--- src/rtl/rv_pkg.sv ---
// Shared types and encodings for the RV32I-subset multi-cycle core.
package rv_pkg;

  // ALU operation codes as seen by the datapath ALU
  typedef enum logic [3:0] {
    ALU_AND = 4'd0,
    ALU_OR  = 4'd1,
    ALU_ADD = 4'd2,
    ALU_SUB = 4'd3,
    ALU_XOR = 4'd4,
    ALU_SLL = 4'd5,
    ALU_SRL = 4'd6,
    ALU_SLT = 4'd7
  } alu_op_t;

  // Control FSM states; the numeric value is exported on state_o
  typedef enum logic [2:0] {
    ST_FETCH  = 3'd0,
    ST_DECODE = 3'd1,
    ST_EXEC   = 3'd2,
    ST_MEM    = 3'd3,
    ST_WB     = 3'd4,
    ST_TRAP   = 3'd5
  } ctrl_state_t;

  // Major opcodes
  localparam logic [6:0] OPC_RTYPE  = 7'b0110011;
  localparam logic [6:0] OPC_ITYPE  = 7'b0010011;
  localparam logic [6:0] OPC_LOAD   = 7'b0000011;
  localparam logic [6:0] OPC_STORE  = 7'b0100011;
  localparam logic [6:0] OPC_BRANCH = 7'b1100011;

  // funct3 values
  localparam logic [2:0] F3_ADD_SUB = 3'b000;
  localparam logic [2:0] F3_SLL     = 3'b001;
  localparam logic [2:0] F3_SLT     = 3'b010;
  localparam logic [2:0] F3_XOR     = 3'b100;
  localparam logic [2:0] F3_SRL_SRA = 3'b101;
  localparam logic [2:0] F3_OR      = 3'b110;
  localparam logic [2:0] F3_AND     = 3'b111;
  localparam logic [2:0] F3_WORD    = 3'b010;
  localparam logic [2:0] F3_BEQ     = 3'b000;
  localparam logic [2:0] F3_BNE     = 3'b001;

  // funct7 values
  localparam logic [6:0] F7_BASE = 7'b0000000;
  localparam logic [6:0] F7_ALT  = 7'b0100000;

  // Datapath select encodings
  localparam logic       A_SEL_RS1     = 1'b0;
  localparam logic       A_SEL_PC      = 1'b1;
  localparam logic [1:0] B_SEL_RS2     = 2'd0;
  localparam logic [1:0] B_SEL_IMM     = 2'd1;
  localparam logic [1:0] B_SEL_FOUR    = 2'd2;
  localparam logic [1:0] IMM_SEL_I     = 2'd0;
  localparam logic [1:0] IMM_SEL_S     = 2'd1;
  localparam logic [1:0] IMM_SEL_B     = 2'd2;
  localparam logic       PC_SRC_ALU    = 1'b0;
  localparam logic       PC_SRC_ALUOUT = 1'b1;
  localparam logic       WD_ALUOUT     = 1'b0;
  localparam logic       WD_MEM        = 1'b1;

endpackage

--- src/rtl/rv_alu_dec.sv ---
// Maps opcode class and funct3/funct7 to an ALU operation and flags
// instructions outside the supported RV32I subset as illegal.
module rv_alu_dec
  import rv_pkg::*;
(
  input  logic [6:0] opcode,
  input  logic [2:0] funct3,
  input  logic [6:0] funct7,
  output alu_op_t    aluop,
  output logic       legal
);

  alu_op_t base_op;

  // Operation implied by funct3 alone, shared by R-type and I-type
  always_comb begin
    base_op = ALU_ADD;
    case (funct3)
      F3_ADD_SUB: base_op = ALU_ADD;
      F3_SLL:     base_op = ALU_SLL;
      F3_SLT:     base_op = ALU_SLT;
      F3_XOR:     base_op = ALU_XOR;
      F3_SRL_SRA: base_op = ALU_SRL;
      F3_OR:      base_op = ALU_OR;
      F3_AND:     base_op = ALU_AND;
      default:    base_op = ALU_ADD;
    endcase
  end

  // Final operation and legality per opcode class; SLTU/SLTIU and SRA/SRAI are rejected
  always_comb begin
    aluop = ALU_ADD;
    legal = 1'b0;
    case (opcode)
      OPC_RTYPE: begin
        if (funct7 == F7_ALT && funct3 == F3_ADD_SUB) begin
          aluop = ALU_SUB;
          legal = 1'b1;
        end else begin
          aluop = base_op;
          legal = (funct7 == F7_BASE) && (funct3 != 3'b011);
        end
      end
      OPC_ITYPE: begin
        aluop = base_op;
        case (funct3)
          F3_SLL, F3_SRL_SRA: legal = (funct7 == F7_BASE);
          3'b011:             legal = 1'b0;
          default:            legal = 1'b1;
        endcase
      end
      OPC_LOAD, OPC_STORE: begin
        aluop = ALU_ADD;
        legal = (funct3 == F3_WORD);
      end
      OPC_BRANCH: begin
        aluop = ALU_SUB;
        legal = (funct3 == F3_BEQ) || (funct3 == F3_BNE);
      end
      default: begin
        aluop = ALU_ADD;
        legal = 1'b0;
      end
    endcase
  end

endmodule

--- src/rtl/rv_mc_ctrl.sv ---
// Multi-cycle control FSM: fetch, decode, execute, memory, writeback, trap.
// Outputs are decoded from the state and the internal IR copy; reset forces
// every output to its idle value immediately.
module rv_mc_ctrl
  import rv_pkg::*;
#(
  parameter bit RESET_ILLEGAL_STICKY = 1'b1
) (
  input  logic        clk,
  input  logic        rst_n,
  output logic        imem_req,
  input  logic        imem_ready,
  input  logic [31:0] imem_rdata,
  output logic        dmem_req,
  output logic        dmem_we,
  input  logic        dmem_ready,
  input  logic        alu_zero,
  output alu_op_t     aluop,
  output logic        alu_a_sel,
  output logic [1:0]  alu_b_sel,
  output logic [1:0]  imm_sel,
  output logic        ir_we,
  output logic        oldpc_we,
  output logic        pc_we,
  output logic        pc_src_sel,
  output logic        rf_we,
  output logic        rf_wdata_sel,
  output logic [2:0]  state_o,
  output logic        illegal
);

  ctrl_state_t state_q, state_d;
  logic [31:0] ir_q, ir_d;

  logic [6:0] opcode;
  logic [2:0] funct3;
  logic [6:0] funct7;
  alu_op_t    dec_aluop;
  logic       dec_legal;
  logic       unused_ir_fields;

  assign opcode  = ir_q[6:0];
  assign funct3  = ir_q[14:12];
  assign funct7  = ir_q[31:25];
  assign state_o = state_q;

  // Register specifiers are consumed by the datapath, not by control
  assign unused_ir_fields = ^{ir_q[24:15], ir_q[11:7]};

  rv_alu_dec u_alu_dec (
    .opcode (opcode),
    .funct3 (funct3),
    .funct7 (funct7),
    .aluop  (dec_aluop),
    .legal  (dec_legal)
  );

  // State register and instruction copy
  always_ff @(posedge clk or negedge rst_n) begin
    if (!rst_n) begin
      state_q <= ST_FETCH;
      ir_q    <= '0;
    end else begin
      state_q <= state_d;
      ir_q    <= ir_d;
    end
  end

  // Next-state and control outputs, held at idle values while reset is asserted
  always_comb begin
    state_d      = state_q;
    ir_d         = ir_q;
    imem_req     = 1'b0;
    dmem_req     = 1'b0;
    dmem_we      = 1'b0;
    aluop        = ALU_ADD;
    alu_a_sel    = A_SEL_RS1;
    alu_b_sel    = B_SEL_RS2;
    imm_sel      = IMM_SEL_I;
    ir_we        = 1'b0;
    oldpc_we     = 1'b0;
    pc_we        = 1'b0;
    pc_src_sel   = PC_SRC_ALU;
    rf_we        = 1'b0;
    rf_wdata_sel = WD_ALUOUT;
    illegal      = 1'b0;
    if (rst_n) begin
      case (state_q)
        ST_FETCH: begin
          imem_req  = 1'b1;
          alu_a_sel = A_SEL_PC;
          alu_b_sel = B_SEL_FOUR;
          if (imem_ready) begin
            ir_we      = 1'b1;
            oldpc_we   = 1'b1;
            pc_we      = 1'b1;
            pc_src_sel = PC_SRC_ALU;
            ir_d       = imem_rdata;
            state_d    = ST_DECODE;
          end
        end
        ST_DECODE: begin
          alu_a_sel = A_SEL_PC;
          alu_b_sel = B_SEL_IMM;
          imm_sel   = IMM_SEL_B;
          state_d   = dec_legal ? ST_EXEC : ST_TRAP;
        end
        ST_EXEC: begin
          case (opcode)
            OPC_RTYPE: begin
              aluop     = dec_aluop;
              alu_b_sel = B_SEL_RS2;
              state_d   = ST_WB;
            end
            OPC_ITYPE: begin
              aluop     = dec_aluop;
              alu_b_sel = B_SEL_IMM;
              imm_sel   = IMM_SEL_I;
              state_d   = ST_WB;
            end
            OPC_LOAD: begin
              alu_b_sel = B_SEL_IMM;
              imm_sel   = IMM_SEL_I;
              state_d   = ST_MEM;
            end
            OPC_STORE: begin
              alu_b_sel = B_SEL_IMM;
              imm_sel   = IMM_SEL_S;
              state_d   = ST_MEM;
            end
            OPC_BRANCH: begin
              aluop      = ALU_SUB;
              alu_b_sel  = B_SEL_RS2;
              pc_src_sel = PC_SRC_ALUOUT;
              pc_we      = (funct3 == F3_BNE) ? !alu_zero : alu_zero;
              state_d    = ST_FETCH;
            end
            default: state_d = ST_TRAP;
          endcase
        end
        ST_MEM: begin
          dmem_req = 1'b1;
          dmem_we  = (opcode == OPC_STORE);
          if (dmem_ready) begin
            state_d = (opcode == OPC_STORE) ? ST_FETCH : ST_WB;
          end
        end
        ST_WB: begin
          rf_we        = 1'b1;
          rf_wdata_sel = (opcode == OPC_LOAD) ? WD_MEM : WD_ALUOUT;
          state_d      = ST_FETCH;
        end
        ST_TRAP: begin
          illegal = 1'b1;
          state_d = RESET_ILLEGAL_STICKY ? ST_TRAP : ST_FETCH;
        end
        default: state_d = ST_FETCH;
      endcase
    end
  end

endmodule
--- config.mk ---
export PLATFORM = ihp-sg13g2
export DESIGN_NAME = rv_mc_ctrl
export DESIGN_NICKNAME = d
export VERILOG_FILES = /design/src/rtl/rv_pkg.sv /design/src/rtl/rv_alu_dec.sv /design/src/rtl/rv_mc_ctrl.sv
export SDC_FILE = /design/constraint.sdc
export NUM_CORES = 1
export LEC_CHECK = 0
export BUFFER_PORTS_ARGS = -buffer_cell sg13g2_buf_4
export CORE_MARGIN = 20
export CORE_UTILIZATION = 45
export DETAILED_ROUTE_END_ITERATION = 6
export MAX_ROUTING_LAYER = Metal4
export PLACE_DENSITY = 0.74
export SYNTH_ARGS = -nofsm -noshare
export SYNTH_HDL_FRONTEND = slang
export SYNTH_SLANG_ARGS = --single-unit
--- constraint.sdc ---
create_clock -name clk -period 1.27 [get_ports clk]
set_input_delay 0.127 -clock clk [delete_from_list [all_inputs] [get_ports clk]]
set_output_delay 0.127 -clock clk [all_outputs]
set_load 0.05 [all_outputs]
==> flow_metrics.env, run 1 <==
export IMPL_via_count=1303
export IMPL_grt_start_max_net_pins=9
export IMPL_period_share_pct=99.3
export IMPL_whs_endpoint="ir_q[14]"
export IMPL_cell_area_power_density_nw_per_um2=373
export IMPL_p_sw_share_pct=14.3
export IMPL_tap_cell_count=0
export IMPL_ys_ff_latch=20
export IMPL_worst_skew_pair_late_latency_ps=190
export IMPL_max_cap_violations=0
export IMPL_postSynthAreaPerCell_um2=16.1
export IMPL_rrSetupSlack_ps=150
export IMPL_clk_transition_reported_paths_ps=50
export IMPL_finalCriticalPeriod_ps=1260
export IMPL_arrival_ps=1130
export IMPL_cts_buffers=5
export IMPL_finalWorstSetupSlack_ps=8.39
export IMPL_drt_total_wl_um=5360
export IMPL_max_vdd_ir_drop_mv=5.19
export IMPL_tightest_slew_ps=231
export IMPL_cts_tree="built"
export IMPL_max_clock_path_buffers=2
export IMPL_synth_sequential_area_ratio_pct=40.8
export IMPL_ys_types=35
export IMPL_pwr_share_clk_pct=26.3
export IMPL_critPathRequiredTime_ps=1140
export IMPL_n_antenna_cell=0
export IMPL_reg2reg_from="state_o[0]"
export IMPL_power_frac_comb_pct=5.0
export IMPL_internal_power_w=0.00105
export IMPL_metal2Wirelength_um=2850
export IMPL_overall_overflow_remaining_after_global_route=0
export IMPL_dpl_worst_slack_ps=118
export IMPL_cp_end_kind="output port"
export IMPL_worstPathCellList="nand2b_2 > nor3_2 > nand4_1 > buf_2 > o21ai_1 > buf_4"
export IMPL_synth_mux_area_share_pct=12.9
export IMPL_design_die_area_um2=12800
export IMPL_area_growth_synth_to_final_pct=36.5
export IMPL_synthFlopType="sg13g2_dfrbpq_1"
export IMPL_synth_simple_gate_area_share_pct=27.4
export IMPL_drt_initial_drc_count=129
export IMPL_unrepaired_setup_endpoints_after_global_routing="yes"
export IMPL_holdPathStages=2
export IMPL_cts_htree_levels=2
export IMPL_biggest_area_contributors_in_the_synthesized_netlist="sg13g2_dfrbpq_1 41%, sg13g2_mux2_1 12%, sg13g2_o21ai_1 4.2%, sg13g2_nand2_1 3.3%, sg13g2_nor2_1 3.3%"
export IMPL_clock_sinks=20
export IMPL_timing_critical_path_slowest_stage_cell="sg13g2_nand4_1"
export IMPL_p_seq_share_pct=68.7
export IMPL_first_global_vias=1297
export IMPL_finalHoldViolations=0
export IMPL_crit_reg2reg_capture="state_o[2]"
export IMPL_die_height_um=113
export IMPL_cp_start_kind="flop"
export IMPL_post_drt_via_cell_ratio=6.06
export IMPL_min_delay_start="imem_rdata[14]"
export IMPL_finClkSkew_ps=5.08
export IMPL_route_antenna_remaining_nets=0
export IMPL_placed_cell_areas_um2=3010
export IMPL_cp_max_fo=4
export IMPL_first_pass_grt_wire_length_um=8370
export IMPL_gp_routability_congestion=0.622
export IMPL_fraction_of_final_layout_cells_sized_beyond_drive_strength_1_pct=36.7
export IMPL_synth_compound_area_share_pct=8.84
export IMPL_post_synth_top_count_cell="sg13g2_dfrbpq_1"
export IMPL_yosys_area_share_xor_xnor_pct=1.81
export IMPL_num_fill_cells=248
export IMPL_setup_viol_count_final=0
export IMPL_final_design_area_no_fill_um2=3280
export IMPL_criticalPathCategory="flop to output port"
export IMPL_io_pins=59
export IMPL_netlist_instances=149
export IMPL_netlist_top_cell_by_area="sg13g2_dfrbpq_1"
export IMPL_detailroute_wirelength_metal3_um=2240
export IMPL_routed_wire_length_per_instance_um=24.9
export IMPL_synth_nets=186
export IMPL_max_slew_headroom_pct=90.8
export IMPL_count_of_buffering_cells_on_the_critical_path_with_inverters_included=2
export IMPL_yosysWarnings=1
export IMPL_synth_cell_area_um2=2400
export IMPL_num_rows=18
export IMPL_die_width_um=113
export IMPL_hold_path_class="input pin to flop"
export IMPL_antenna_violations_before_repair=0
export IMPL_floorplan_core_area_um2=4930
export IMPL_io_buffers=42
export IMPL_synth_top_cells_by_count="20 x sg13g2_dfrbpq_1, 16 x sg13g2_mux2_1, 11 x sg13g2_nand2_1, 11 x sg13g2_nor2_1, 11 x sg13g2_o21ai_1"
export IMPL_layout_core_utilization_pct=66.4
export IMPL_start_util_pct=48.7
export IMPL_detail_route_drc_violations=0
export IMPL_worstRegToRegCells=7
export IMPL_netSwitchingPower_w=0.000175
export IMPL_nets=251
export IMPL_fmaxAchievable_mhz=793
export IMPL_drt_pre_antenna_iters=4
export IMPL_synth_comb_area_leader="simple AND/OR/NAND/NOR gates"
export IMPL_groute_usage_overall_pct=8.33
export IMPL_synth_top_area_share_pct=40.8
export IMPL_cp_slowest_stage_delay_ps=190
export IMPL_outcome="finished, final reports clean"
export IMPL_p_leak_nw=128
export IMPL_number_of_max_fanout_violations_in_the_final_report=0
export IMPL_wl_metal4_um=264
export IMPL_timing_max_transition_violations_final=0
export IMPL_dp_hpwl_um=4280
export IMPL_clockRootBuffer="sg13g2_buf_4"
export IMPL_gate_family_responsible_for_the_most_delay_along_the_worst_path="simple AND/OR/NAND/NOR gates"
-- final cells by class --
type / instances / area, µm² / area share, %
clock buffers: 8 / 94.3 / 2.88
repair buffers: 67 / 835 / 25.5
tie cells: 1 / 7.26 / 0.221
flip-flops and latches: 20 / 992 / 30.3
multi-input cells: 108 / 1280 / 39.0
inverters: 11 / 68.9 / 2.10
-- layer usage --
layer / up-vias / part of all wire, % / GRT usage, %
Metal1: 664 / - / -
Metal2: 592 / 53 / 16.0
Metal3: 47 / 42 / 8.79
Metal4: 0 / 4.9 / 0
Metal5: - / 0 / -
-- logic make-up after synthesis --
group	Yosys count
other	1
AOI/OAI and AO/OA	21
muxes	17
and+or+nand+nor	67
xor gates and xnor gates	3
DFF	20
buffers and inverters	20
-- worst max path at each step --
stage	start	end	depth (start not counted)
after detailed placement	state_o[2]	aluop[0]	7
after global placement	state_o[2]	aluop[0]	7
after floorplan	state_o[1]	oldpc_we	8
after CTS	ir_q[6]	aluop[0]	6
final	ir_q[3]	aluop[0]	6
after global routing	ir_q[28]	aluop[0]	6
-- through the flow --
stage,cells,setup TNS (ps),hold slack (ps),total power [W]
4_1_cts,212,-1.68,119,0.00123
3_5_place_dp,195,0,322,0.000913
5_1_grt,215,-152,116,0.00126
2_1_floorplan,149,-109,224,0.000863
6_report,215,0,126,0.00122
3_3_place_gp,195,0,308,0.000910
-- timing repair --
| item | in CTS | in global routing |
|---|---|---|
| endpoints found under the setup margin | 5 | 8 |
| hold buffers | 0 | 0 |
| setup buffers | 9 | 3 |
| gates resized for setup | 5 | 11 |
| pin swaps | 6 | 13 |
-- power groups by stage --
stage                     clock (W)  combinational (W)  sequential, W
after detailed placement          0          0.0000615       0.000851
after floorplan                   0          0.0000116       0.000852
after global routing       0.000353          0.0000661       0.000840
final                      0.000321          0.0000611       0.000841
after global placement            0          0.0000592       0.000851
after CTS                  0.000331          0.0000617       0.000840
-- state kept, by name (all words and copies together), names as in the netlist --
signal and count:
ir_q 17, state_o 3
-- cells in the final DEF, fill, tap and decap left out, types with 2 or more instances in the layout --
cell / instances
sg13g2_and3_1: 3
sg13g2_buf_1: 25
sg13g2_nor4_1: 2
sg13g2_nor2_1: 9
sg13g2_inv_2: 5
sg13g2_inv_1: 6
sg13g2_buf_8: 3
sg13g2_a21o_1: 2
sg13g2_a221oi_1: 2
sg13g2_nand2_1: 8
sg13g2_nand4_1: 3
sg13g2_nor2b_1: 3
sg13g2_dfrbpq_1: 13
sg13g2_o21ai_1: 11
sg13g2_nor3_2: 2
sg13g2_nand2b_1: 5
sg13g2_nor3_1: 3
sg13g2_and2_1: 2
sg13g2_nor4_2: 4
sg13g2_xnor2_1: 2
sg13g2_nand2b_2: 2
sg13g2_dfrbpq_2: 7
sg13g2_buf_4: 46
sg13g2_nand3b_1: 4
sg13g2_mux2_1: 16
sg13g2_a22oi_1: 2
sg13g2_a21oi_1: 4
sg13g2_nand3_1: 6
sg13g2_nand2_2: 3
sg13g2_nor2_2: 3
No activity file was read; power rests on OpenSTA's default activity.
==> run 2, diff against run 1 <==
Settings changed: SETUP_SLACK_MARGIN set to 0.05.
==> flow_metrics.env, run 2 (same netlist as run 1, synthesis figures left out) <==
export IMPL_outcome="finished with violations"
export IMPL_drt_initial_drc_count=129
export IMPL_clockRootBuffer="sg13g2_buf_4"
export IMPL_die_width_um=113
export IMPL_grt_start_max_net_pins=9
export IMPL_cp_end_kind="output port"
export IMPL_netSwitchingPower_w=0.000177
export IMPL_failing_checks="negative setup slack"
export IMPL_max_cap_violations=0
export IMPL_die_height_um=113
export IMPL_design_die_area_um2=12800
export IMPL_max_vdd_ir_drop_mv=4.02
export IMPL_via_count=1391
export IMPL_cts_tree="built"
export IMPL_post_drt_via_cell_ratio=6.10
export IMPL_arrival_ps=1160
export IMPL_nets=264
export IMPL_cts_buffers=5
export IMPL_timing_max_transition_violations_final=0
export IMPL_cell_area_power_density_nw_per_um2=358
export IMPL_fmaxAchievable_mhz=777
export IMPL_p_seq_share_pct=68.6
export IMPL_worst_skew_pair_late_latency_ps=190
export IMPL_io_pins=59
export IMPL_power_frac_comb_pct=5.0
export IMPL_p_leak_nw=124
export IMPL_critPathRequiredTime_ps=1140
export IMPL_cp_start_kind="flop"
export IMPL_fraction_of_final_layout_cells_sized_beyond_drive_strength_1_pct=36.4
export IMPL_antenna_violations_before_repair=0
export IMPL_unrepaired_setup_endpoints_after_global_routing="yes"
export IMPL_hold_path_class="input pin to flop"
export IMPL_p_sw_share_pct=14.5
export IMPL_cp_slowest_stage_delay_ps=220
export IMPL_tap_cell_count=0
export IMPL_io_buffers=42
export IMPL_path_common_cell="sg13g2_o21ai_1"
export IMPL_final_common_cell="sg13g2_buf_4"
export IMPL_area_growth_synth_to_final_pct=42.6
export IMPL_cts_htree_levels=2
export IMPL_setup_viol_count_final=1
export IMPL_gate_family_responsible_for_the_most_delay_along_the_worst_path="simple AND/OR/NAND/NOR gates"
export IMPL_first_global_vias=1343
export IMPL_floorplan_core_area_um2=4930
export IMPL_timing_critical_path_slowest_stage_cell="sg13g2_dfrbpq_2"
export IMPL_finalHoldViolations=0
export IMPL_first_pass_grt_wire_length_um=8800
export IMPL_hold_slack_ps=123
export IMPL_cp_max_fo=7
export IMPL_n_antenna_cell=0
export IMPL_clock_sinks=20
export IMPL_overall_overflow_remaining_after_global_route=0
export IMPL_drt_pre_antenna_iters=4
export IMPL_post_layout_total_power_w=0.00123
export IMPL_detail_route_drc_violations=0
export IMPL_max_clock_path_buffers=2
export IMPL_criticalPathCategory="flop to output port"
export IMPL_period_share_pct=101
export IMPL_most_common_layout_cells="43 x sg13g2_buf_4, 35 x sg13g2_buf_1, 16 x sg13g2_mux2_1"
export IMPL_worstPathCellList="nand3b_1 > nor4_2 > o21ai_1 > a22oi_1 > o21ai_1 > buf_4"
export IMPL_count_of_buffering_cells_on_the_critical_path_with_inverters_included=1
export IMPL_dp_hpwl_um=4280
export IMPL_clk_transition_reported_paths_ps=50
export IMPL_regMostFlops="ir_q"
export IMPL_finalCriticalPeriod_ps=1290
export IMPL_internal_power_w=0.00105
export IMPL_num_rows=18
export IMPL_largest_register_ff_count=17
export IMPL_pwr_share_clk_pct=26.4
export IMPL_drt_total_wl_um=5800
export IMPL_start_util_pct=48.7
export IMPL_route_antenna_remaining_nets=0
export IMPL_tightest_slew_ps=224
export IMPL_groute_usage_overall_pct=8.87
export IMPL_finalWorstSetupSlack_ps=-17.1
export IMPL_routed_wire_length_per_instance_um=25.4
export IMPL_number_of_max_fanout_violations_in_the_final_report=0
export IMPL_finClkSkew_ps=5.63
export IMPL_max_slew_headroom_pct=91.1
export IMPL_gp_routability_congestion=0.622
==> run 2: repair_timing <==
item | CTS | global route
endpoints found under the hold margin | 0 | 0
pin swaps | 12 | 16
endpoints found under the setup margin | 7 | 13
hold buffers | 0 | 0
gates resized for setup | 11 | 13
setup buffers | 21 | 8
==> run 2: stage by stage <==
stage | instance area (µm²) | setup TNS (ps) | util [%] | cells | setup WS [ps]
6_report | 3420 | -17.1 | 69.4 | 228 | -17.1
5_1_grt | 3420 | -252 | 69.4 | 228 | -83.9
4_1_cts | 3320 | 0 | 67.4 | 224 | 19.2
2_1_floorplan | 2480 | -109 | - | 149 | -85.2
3_5_place_dp | 3010 | 0 | 61.0 | 195 | 118
3_3_place_gp | 3010 | 0 | 61.0 | 195 | 117
==> run 2: worst paths after layout <==
| path | start | end | slack [ps] | cells after the start |
|---|---|---|---|---|
| max in group asynchronous | rst_n | ir_q[13] | 600 | 3 |
| hold reg to reg | ir_q[0] | ir_q[0] | 330 | 1 |
| min in group asynchronous | rst_n | ir_q[4] | 140 | 1 |
| hold / removal | imem_rdata[14] | ir_q[14] | 120 | 2 |
| setup reg to reg | ir_q[6] | state_o[0] | 100 | 6 |
| setup / recovery | ir_q[6] | aluop[0] | -20 | 6 |
==> run 2: area by class of cell <==
| cell class | count | area [µm²] |
|---|---|---|
| fill | 231 | 1510 |
| multi-input combinational | 108 | 1280 |
| sequential | 20 | 994 |
| timing repair buffer | 80 | 976 |
| clock buffer | 8 | 94.3 |
| inverter | 11 | 72.6 |
| tie | 1 | 7.26 |
==> run 2: power by group through the flow <==
| stage | sequential (W) | combinational (W) | clock (W) |
|---|---|---|---|
| after global placement | 0.000851 | 0.0000592 | 0 |
| after CTS | 0.000840 | 0.0000617 | 0.000331 |
| after global routing | 0.000840 | 0.0000663 | 0.000356 |
| final | 0.000841 | 0.0000615 | 0.000323 |
| after floorplan | 0.000852 | 0.0000116 | 0 |
| after detailed placement | 0.000851 | 0.0000615 | 0 |
==> run 2: layer usage <==
| layer | GRT usage, % | routed length, µm | vias to the layer above |
|---|---|---|---|
| Metal1 | - | - | 692 |
| Metal2 | 17.4 | 3090 | 628 |
| Metal5 | - | 0 | - |
| Metal4 | 0 | 365 | 0 |
| Metal3 | 9.08 | 2340 | 71 |
==> run 3, diff against run 2 <==
Settings changed: GPL_TIMING_DRIVEN set to 0.
==> flow_metrics.env, run 3 (same netlist as run 1, synthesis figures left out) <==
export IMPL_timing_critical_path_slowest_stage_cell="sg13g2_nor4_2"
export IMPL_largest_register_ff_count=17
export IMPL_cts_tree="built"
export IMPL_metal2Wirelength_um=3580
export IMPL_dp_hpwl_um=4410
export IMPL_finalWorstSetupSlack_ps=-98.1
export IMPL_hold_path_class="input pin to flop"
export IMPL_cell_area_power_density_nw_per_um2=332
export IMPL_cp_slowest_stage_delay_ps=210
export IMPL_finClkSkew_ps=2.68
export IMPL_grt_start_max_net_pins=9
export IMPL_io_pins=59
export IMPL_start_util_pct=48.7
export IMPL_die_height_um=113
export IMPL_post_drt_via_cell_ratio=5.93
export IMPL_groute_usage_overall_pct=9.67
export IMPL_setup_tns_final_ps=-537
export IMPL_timing_max_transition_violations_final=0
export IMPL_antenna_violations_before_repair=0
export IMPL_drt_pre_antenna_iters=4
export IMPL_period_share_pct=108
export IMPL_area_growth_synth_to_final_pct=54.7
export IMPL_cts_buffers=5
export IMPL_setup_viol_count_final=9
export IMPL_regMostFlops="ir_q"
export IMPL_tightest_slew_ps=225
export IMPL_n_antenna_cell=0
export IMPL_finalCriticalPeriod_ps=1370
export IMPL_clockRootBuffer="sg13g2_buf_4"
export IMPL_most_common_layout_cells="44 x sg13g2_buf_1, 43 x sg13g2_buf_4, 16 x sg13g2_mux2_1"
export IMPL_p_leak_nw=116
export IMPL_cp_end_kind="output port"
export IMPL_fraction_of_final_layout_cells_sized_beyond_drive_strength_1_pct=37.1
export IMPL_layout_core_utilization_pct=75.3
export IMPL_number_of_max_fanout_violations_in_the_final_report=0
export IMPL_route_antenna_remaining_nets=0
export IMPL_arrival_ps=1240
export IMPL_post_layout_total_power_w=0.00123
export IMPL_max_vdd_ir_drop_mv=2.94
export IMPL_io_buffers=42
export IMPL_cts_hold_buffers=0
export IMPL_max_slew_headroom_pct=91.0
export IMPL_max_clock_path_buffers=2
export IMPL_cp_max_fo=4
export IMPL_gp_routability_congestion=0.622
export IMPL_gate_family_responsible_for_the_most_delay_along_the_worst_path="simple AND/OR/NAND/NOR gates"
export IMPL_first_pass_grt_wire_length_um=9480
export IMPL_worst_skew_pair_late_latency_ps=200
export IMPL_detail_route_drc_violations=0
export IMPL_num_fill_cells=198
export IMPL_cp_start_kind="flop"
export IMPL_overall_overflow_remaining_after_global_route=0
export IMPL_tap_cell_count=0
export IMPL_drt_initial_drc_count=101
export IMPL_failing_checks="negative setup slack"
export IMPL_max_cap_violations=0
export IMPL_count_of_buffering_cells_on_the_critical_path_with_inverters_included=2
export IMPL_path_common_cell="sg13g2_nor4_2"
export IMPL_drt_total_wl_um=6480
export IMPL_num_rows=18
export IMPL_outcome="finished with violations"
export IMPL_criticalPathCategory="flop to output port"
export IMPL_wl_metal4_um=385
export IMPL_final_common_cell="sg13g2_buf_1"
export IMPL_fmaxAchievable_mhz=731
export IMPL_clk_transition_reported_paths_ps=40
export IMPL_detailroute_wirelength_metal3_um=2520
export IMPL_die_width_um=113
export IMPL_nets=281
export IMPL_dpl_worst_slack_ps=-452
export IMPL_first_global_vias=1388
export IMPL_floorplan_core_area_um2=4930
export IMPL_routed_wire_length_per_instance_um=26.5
export IMPL_unrepaired_setup_endpoints_after_global_routing="yes"
export IMPL_via_count=1452
export IMPL_worstPathCellList="nand2b_2 > nor4_2 > and2_1 > inv_2 > nor4_2 > buf_8"
export IMPL_clock_sinks=20
export IMPL_cts_htree_levels=2
export IMPL_critPathRequiredTime_ps=1140
export IMPL_design_die_area_um2=12800
export IMPL_finalHoldViolations=0
[run 3: changes by cell type in the layout (fill, tap and decap cells not counted), moves of 2 or more]
cell,previous run,this run
sg13g2_dfrbpq_1,12,15
sg13g2_buf_8,7,10
sg13g2_dfrbpq_2,8,5
sg13g2_buf_2,3,6
sg13g2_buf_1,35,44
sg13g2_nor4_2,4,6
sg13g2_nor4_1,2,0
sg13g2_buf_16,0,2
sg13g2_inv_2,4,2
[run 3: timing repair]
action / in CTS / in global routing
setup buffers: 22 / 18
setup endpoints to repair: 29 / 28
gates resized for setup: 32 / 19
pin swaps: 12 / 16
[run 3: report_power, final]
| group | switching [W] | internal (W) |
|---|---|---|
| Clock | 0.000156 | 0.000171 |
| Combinational | 0.0000269 | 0.0000366 |
| Sequential | 0.000000000000000000222 | 0.000841 |
| Total | 0.000183 | 0.00105 |
[run 3: through the flow]
| stage | std cells | area (µm²) | hold WS [ps] |
|---|---|---|---|
| finish | 245 | 3710 | 117 |
| global route | 245 | 3710 | 105 |
| CTS | 232 | 3700 | 117 |
| detailed placement | 202 | 3170 | 316 |
| global placement | 191 | 3090 | 310 |
| floorplan | 149 | 2480 | 224 |
[run 3: final timing paths]
check | endpoint | from | slack [ps] | cells past startpoint
worst min register to register | ir_q[0] | ir_q[0] | 330 | 1
min in group asynchronous | state_o[2] | rst_n | 310 | 2
worst max-delay path | rf_wdata_sel | ir_q[3] | -100 | 6
worst max register to register | state_o[1] | ir_q[3] | -10 | 8
max in group asynchronous | ir_q[29] | rst_n | 620 | 3
worst min-delay path | ir_q[14] | imem_rdata[14] | 120 | 2
[run 3: cell type report]
| cell class | instances | area [µm²] | share of cell area, % |
|---|---|---|---|
| plain buffers | 7 | 114 | 3.08 |
| repair buffers | 90 | 1120 | 30.0 |
| clock buffers | 8 | 94.3 | 2.54 |
| multi-input cells | 108 | 1310 | 35.2 |
| inverters | 11 | 87.1 | 2.34 |
| flip-flops and latches | 20 | 989 | 26.6 |
| tie cells | 1 | 7.26 | 0.195 |
[run 3: per-layer routing]
layer   GRT usage [%]  vias up  share of wire (%)
Metal5              -        -                  0
Metal2           19.2      662                 55
Metal4          0.153        0                5.9
Metal3           9.66       67                 39
Metal1              -      723                  -
